--- src/rtl/lsu_ram_ctrl.sv ---
// -----------------------------------------------------------------------------
// lsu_ram_ctrl
//
// Load/store controller between the CPU MEM stage and a word-wide single-port
// data RAM with no byte lanes. Accepts one byte/half/word access per request,
// checks funct3, alignment and address range, sign/zero-extends loads and
// performs read-modify-write for SB/SH.
//
// Handshake: a request transfers on the rising clock edge where
// req_valid && req_ready. req_ready is registered and high only while idle;
// every request field is captured at that edge and later input changes are
// ignored. The response side has no ready: resp_valid is a one-cycle pulse
// that the consumer must take, with resp_rdata/resp_err qualified by it.
//
// Ports
//   clock, rst_n        : clock (posedge), asynchronous active-low reset
//   req_valid/req_ready : request handshake
//   req_we              : 1 = store, 0 = load
//   req_funct3          : RISC-V load/store funct3
//   req_addr            : byte address
//   req_wdata           : store data (low bits for SB/SH)
//   resp_valid          : one-cycle response pulse
//   resp_rdata          : load result, 0 for stores and errors
//   resp_err            : misaligned / illegal funct3 / out of range
//   ram_addr            : word index to the RAM
//   ram_we              : RAM write enable (sampled by the RAM on negedge)
//   ram_wdata           : RAM write data
//   ram_rdata           : RAM read data, combinational from ram_addr
//   dbg_state           : current FSM state (IDLE=0 ACCESS=1 WRITE=2 RESP=3)
// -----------------------------------------------------------------------------
module lsu_ram_ctrl #(
  parameter int unsigned DEPTH     = 1024,
  parameter logic [31:0] BASE_ADDR = 32'h0000_0000,
  localparam int unsigned AW       = $clog2(DEPTH)
) (
  input  logic          clock,
  input  logic          rst_n,
  input  logic          req_valid,
  output logic          req_ready,
  input  logic          req_we,
  input  logic [2:0]    req_funct3,
  input  logic [31:0]   req_addr,
  input  logic [31:0]   req_wdata,
  output logic          resp_valid,
  output logic [31:0]   resp_rdata,
  output logic          resp_err,
  output logic [AW-1:0] ram_addr,
  output logic          ram_we,
  output logic [31:0]   ram_wdata,
  input  logic [31:0]   ram_rdata,
  output logic [1:0]    dbg_state
);

  typedef enum logic [1:0] {
    S_IDLE   = 2'd0,
    S_ACCESS = 2'd1,
    S_WRITE  = 2'd2,
    S_RESP   = 2'd3
  } state_e;

  state_e         state_q;
  logic           req_ready_q;
  logic           resp_valid_q;
  logic           resp_err_q;
  logic [31:0]    resp_rdata_q;
  logic [AW-1:0]  ram_addr_q;
  logic           ram_we_q;
  logic [31:0]    ram_wdata_q;
  logic           we_q;
  logic [2:0]     funct3_q;
  logic [1:0]     lane_q;

  // ---------------------------------------------------------------------------
  // Request decode (combinational, used only at the accept edge)
  // ---------------------------------------------------------------------------
  logic [29:0] word_idx;
  logic        out_of_range;
  logic        bad_funct3;
  logic        misaligned;
  logic        req_err;

  // Offset wraps modulo 2^32, so addresses below BASE_ADDR land far out of range.
  assign word_idx     = 30'((req_addr - BASE_ADDR) >> 2);
  assign out_of_range = ({2'b00, word_idx} >= DEPTH);

  always_comb begin
    bad_funct3 = 1'b0;
    if (req_we) begin
      bad_funct3 = (req_funct3 > 3'b010);
    end else begin
      bad_funct3 = (req_funct3 == 3'b011) || (req_funct3[2:1] == 2'b11);
    end
  end

  assign misaligned = ((req_funct3[1:0] == 2'b01) && req_addr[0]) ||
                      ((req_funct3[1:0] == 2'b10) && (req_addr[1:0] != 2'b00));
  assign req_err    = out_of_range || bad_funct3 || misaligned;

  // ---------------------------------------------------------------------------
  // Load extraction and sub-word store merge from the RAM word of the latched
  // access. For SB/SH the low bits of ram_wdata_q still hold the store data
  // captured at accept; they are overwritten with the merged word afterwards.
  // ---------------------------------------------------------------------------
  logic [7:0]  byte_v;
  logic [15:0] half_v;
  logic [31:0] load_d;
  logic [31:0] merge_d;

  always_comb begin
    byte_v = ram_rdata[{lane_q, 3'b000} +: 8];
    half_v = ram_rdata[{lane_q[1], 4'b0000} +: 16];
    load_d = ram_rdata;
    case (funct3_q)
      3'b000:  load_d = {{24{byte_v[7]}}, byte_v};
      3'b001:  load_d = {{16{half_v[15]}}, half_v};
      3'b100:  load_d = {24'h0, byte_v};
      3'b101:  load_d = {16'h0, half_v};
      default: load_d = ram_rdata;
    endcase
  end

  always_comb begin
    merge_d = ram_rdata;
    case (funct3_q[1:0])
      2'b00:   merge_d[{lane_q, 3'b000} +: 8]     = ram_wdata_q[7:0];
      2'b01:   merge_d[{lane_q[1], 4'b0000} +: 16] = ram_wdata_q[15:0];
      default: merge_d = ram_wdata_q;
    endcase
  end

  // ---------------------------------------------------------------------------
  // FSM with registered outputs. ram_we is a flop cleared by the asynchronous
  // reset, so it is stable across the RAM's negedge and drops with reset.
  // ---------------------------------------------------------------------------
  always_ff @(posedge clock or negedge rst_n) begin
    if (!rst_n) begin
      state_q      <= S_IDLE;
      req_ready_q  <= 1'b0;
      resp_valid_q <= 1'b0;
      resp_err_q   <= 1'b0;
      resp_rdata_q <= 32'h0;
      ram_addr_q   <= '0;
      ram_we_q     <= 1'b0;
      ram_wdata_q  <= 32'h0;
      we_q         <= 1'b0;
      funct3_q     <= 3'b000;
      lane_q       <= 2'b00;
    end else begin
      case (state_q)
        S_IDLE: begin
          if (req_valid && req_ready_q) begin
            req_ready_q <= 1'b0;
            we_q        <= req_we;
            funct3_q    <= req_funct3;
            lane_q      <= req_addr[1:0];
            if (req_err) begin
              state_q      <= S_RESP;
              resp_valid_q <= 1'b1;
              resp_err_q   <= 1'b1;
              resp_rdata_q <= 32'h0;
            end else begin
              state_q     <= S_ACCESS;
              ram_addr_q  <= word_idx[AW-1:0];
              ram_wdata_q <= req_wdata;
              // SW writes straight through during ACCESS.
              ram_we_q    <= req_we && (req_funct3 == 3'b010);
            end
          end else begin
            // First edge after reset release also lands here.
            req_ready_q <= 1'b1;
          end
        end

        S_ACCESS: begin
          if (we_q && (funct3_q[1:0] != 2'b10)) begin
            ram_wdata_q <= merge_d;
            ram_we_q    <= 1'b1;
            state_q     <= S_WRITE;
          end else begin
            ram_we_q     <= 1'b0;
            resp_valid_q <= 1'b1;
            resp_err_q   <= 1'b0;
            resp_rdata_q <= we_q ? 32'h0 : load_d;
            state_q      <= S_RESP;
          end
        end

        S_WRITE: begin
          ram_we_q     <= 1'b0;
          resp_valid_q <= 1'b1;
          resp_err_q   <= 1'b0;
          resp_rdata_q <= 32'h0;
          state_q      <= S_RESP;
        end

        S_RESP: begin
          resp_valid_q <= 1'b0;
          resp_err_q   <= 1'b0;
          resp_rdata_q <= 32'h0;
          req_ready_q  <= 1'b1;
          state_q      <= S_IDLE;
        end

        default: begin
          state_q <= S_IDLE;
        end
      endcase
    end
  end

  assign req_ready  = req_ready_q;
  assign resp_valid = resp_valid_q;
  assign resp_err   = resp_err_q;
  assign resp_rdata = resp_rdata_q;
  assign ram_addr   = ram_addr_q;
  assign ram_we     = ram_we_q;
  assign ram_wdata  = ram_wdata_q;
  assign dbg_state  = state_q;

endmodule
--- config.mk ---
export PLATFORM = asap7
export DESIGN_NAME = lsu_ram_ctrl
export DESIGN_NICKNAME = d
export VERILOG_FILES = /design/src/rtl/lsu_ram_ctrl.sv
export SDC_FILE = /design/constraint.sdc
export NUM_CORES = 1
export LEC_CHECK = 0
export BUFFER_PORTS_ARGS = -buffer_cell BUFx3_ASAP7_75t_R
export CAP_MARGIN = 20
export CELL_PAD_IN_SITES_DETAIL_PLACEMENT = 1
export CELL_PAD_IN_SITES_GLOBAL_PLACEMENT = 1
export CORE_MARGIN = 1
export CORE_UTILIZATION = 34
export CORNER = BC
export DETAILED_ROUTE_END_ITERATION = 6
export PLACE_DENSITY = 0.8
export SYNTH_ARGS = -nofsm -noshare
export SYNTH_HDL_FRONTEND = slang
export SYNTH_SLANG_ARGS = --single-unit
export TNS_END_PERCENT = 10
--- constraint.sdc ---
# times in ps, capacitances in fF
create_clock -name clock -period 180 [get_ports clock]
set_input_delay 9 -clock clock [delete_from_list [all_inputs] [get_ports clock]]
set_output_delay 9 -clock clock [all_outputs]
set_load 1 [all_outputs]
==> summary.txt <==
Clock tree
  • CTS H-tree lvls: 3
  • Clock transition at path regs: around 21 ps
  • TritonCTS Buffers: 9
  • CTS tree: built
  • CTS root buf: BUFx4
  • Clock Latency Late Sink: approximately 50 ps
  • Clock tree buffer depth: 2
  • Clock sinks: 86

Drt
  • Via count: between 7,000 and 8,000
  • ANT nets after route: 0
  • Routed wire per std cell: ~2.4 um
  • # DRC: 0
  • Initial drt markers: 188
  • Final WL: ~2.7 mm
  • 1st-pass router iterations: 4
  • Vias per inst: about 7

Setup path
  • Critical Path Sink Type: flip-flop
  • R2r endpoint: ram_wdata[20]
  • Worst Path Required: about 220 ps
  • Critical Path AT: about 240 ps
  • R2R Path Start: dbg_state[0]
  • Startpoint Class: flip-flop
  • Worst reg2reg path depth: 7
  • R2R setup slack: -21 ps
  • Crit Path Max Fanout: 5
  • Setup Crit Path Kind: reg2reg

Synthesis
  • Average instance area after synthesis: ~0.13 um2
  • Synth Register Bits: 86
  • Synth async-reset ratio: 100%
  • Top FF cell, synth: DFFASRHQNx1
  • Largest area contributor in the netlist: DFFASRHQNx1
  • Largest cells by area after synthesis: DFFASRHQNx1, AO21x1, INVx1, AO32x1, OA21x2
  • Seq/Total Area, Yosys: between 40 and 50%
  • Ys Warns: 1
  • Synth top area share: 41.3%
  • Netlist cell types: 36
  • Mapped cell area: ~79 um2
  • Gate count after technology mapping: approximately 600

Power and ir drop
  • Net Sw Frac: a little over 40%
  • Logic gate share of total power: ~66%
  • Cell internal pwr: between 0.002 and 0.003 W
  • Sequential share of power: about 25%
  • Peak supply drop: around 12 mV
  • Net switching power: 0.00198 W
  • Power Density: between 40,000 and 50,000 nW/um2
  • Clock share of power: 9.0%
  • Static Leakage: ~62 nW

STA
  • Relative slew slack: 77.4%
  • Worst-Margin Slew: slightly above 70 ps
  • RSZ-0062 raised after global routing: true
  • Fin. max-slew vios: 0
  • Setup Viol. Count Final: just over 80
  • Slack of the critical path: -21.1 ps
  • Clock Skew: roughly 4 ps
  • Fin crit share: 112%
  • Fin Hold WS: between 1 and 1.5 ps
  • Fin. Hold Viols: 0
  • Fmax: ~5000 MHz
  • Final Critical Period: a little over 200 ps

Job
  • Max Cap Viol: 0

GRT
  • Gr usage total: around 11%
  • Largest net degree at the start of global routing: 33
  • Grt total ovfl: 0
  • Number of global-route vias before repair: 7,549
  • First-pass GRT wire length: between 4 and 5 mm

Hold path
  • Hold crit path type: in2reg
  • Worst hold path cell count: 5
  • Endpoint, Worst Hold: ram_wdata[30]
  • Hold_sp: ram_rdata[30]

Floorplan
  • Core ar.: 229 um2
  • Die ar.: a little under 300 um2
  • Die Wd: about 17 um
  • Initial Util: about a third
  • Die Ht: about 17 um
  • Num rows: 56
  • Boundary Pins: 183

Final layout
  • Commonest non-fill, non-tap cell in the layout: BUFx3
  • Post-route insts no fill: 1,121
  • Synth-to-Final Area Change: 46.1%
  • Final nets: ~1,100
  • ANT cells: 0
  • Share of post-route cells with drive strength above 1: 48.6%
  • Most frequent cells in the layout: BUFx3, INVx1, BUFx2, DFFASRHQNx1, TIEHIx1
  • Layout Utilization: approximately 50%

Placed design
  • Final Wtd Congestion: just under 0.6
  • DP HPWL: around 2.0 mm
  • Port buffer count: 182
  • Placed cells: ~1,000

Run status
  • Violated checks: setup timing
  • Outcome: finished, violations left
power groups by stage:
stage	Sequential [W]	Combinational [W]	Clock [W]
CTS	0.00119	0.00318	0.000439
global placement	0.00121	0.00303	0
global route	0.00121	0.00334	0.000460
finish	0.00119	0.00322	0.000438
floorplan	0.00117	0.00218	0
detailed placement	0.00122	0.00305	0
registers in the layout, indices dropped and copies added, names as in the netlist, 2 cells and up:
register    flops
dbg_state       2
funct3_q        3
lane_q          2
ram_addr       10
ram_wdata      32
resp_rdata     32
Yosys cell counts (2+ instances only):
cell         instances
DFFASRHQNx1         86
OAI21x1             26
AO21x1              76
AO22x1              16
NAND2x1             10
OR5x1                3
INVx1              117
OR4x1                7
AO221x1              9
BUFx6f               3
OAI22x1              2
AND2x2              21
NOR2x1               6
OA21x2              41
BUFx3               10
BUFx2               32
AO222x2              7
AO32x1              36
AOI21x1              4
OR3x1               18
OA211x2             14
AND3x1              29
AND4x1               3
OA22x2              15
worst max path at each step:
stage	start	end	cells after the start
final	dbg_state[0]	ram_wdata[20]	7
after global routing	dbg_state[0]	ram_wdata[20]	7
after CTS	dbg_state[0]	ram_wdata[19]	7
after global placement	req_addr[17]	ram_wdata[9]	7
after detailed placement	dbg_state[0]	ram_wdata[20]	7
after floorplan	dbg_state[0]	ram_wdata[23]	9
per-layer routing:
metal  vias up  track usage [%]  wire length, um
M7           -                0                0
M6           0                0                0
M5           0             2.99               86
M4         104             4.16              311
M3         588             23.4             1400
M2        4298             23.4              944
M1        2859                -                -
metrics by stage:
stage               area, um2  power [W]  setup TNS [ps]  setup WS, ps
global route              115    0.00501           -1511         -23.6
global placement          105    0.00424           -1125         -17.8
detailed placement        105    0.00427           -1241         -20.2
floorplan                83.5    0.00335            -591         -12.3
CTS                       115    0.00482           -1083         -18.8
finish                    115    0.00485           -1228         -21.1
worst max-delay path, cell delays in order (launching register included):
cell	delay, ps
DFFASRHQNx1	55
BUFx3	20
AND2x4	14
AO32x2	32
BUFx6f	19
OA21x2	16
OA21x2	16
AO22x2	15
cells by family (layout without fill, tap and decap cells):
kind of cell	after synthesis	after routing	share of synthesized area, %
AO/OA/AOI/OAI	250	250	35.3
buffers and inverters	163	484	11.2
AND/OR/NAND/NOR	103	103	12.1
flip-flops	86	86	41.3
other	1	86	0.0554
layout make-up:
type,instances,area [um2]
Fill cell,1673,114
Tap cell,112,3.27
Clock inverter,5,0.408
Sequential cell,86,32.6
Inverter,118,5.32
Clock buffer,11,1.17
Timing Repair Buffer,350,30.6
Multi-Input combinational cell,353,38.2
Tie cell,86,3.76
what timing repair did:
action | in CTS | in global routing
pin swaps | 16 | 10
hold buffers | 92 | 2
cloned | 2 | 0
setup buffers | 4 | 1
gates resized for setup | 23 | 8
endpoints found under the hold margin | 133 | 2
endpoints found under the setup margin | 82 | 83
Note: power is estimated with default switching activity, not from simulation.
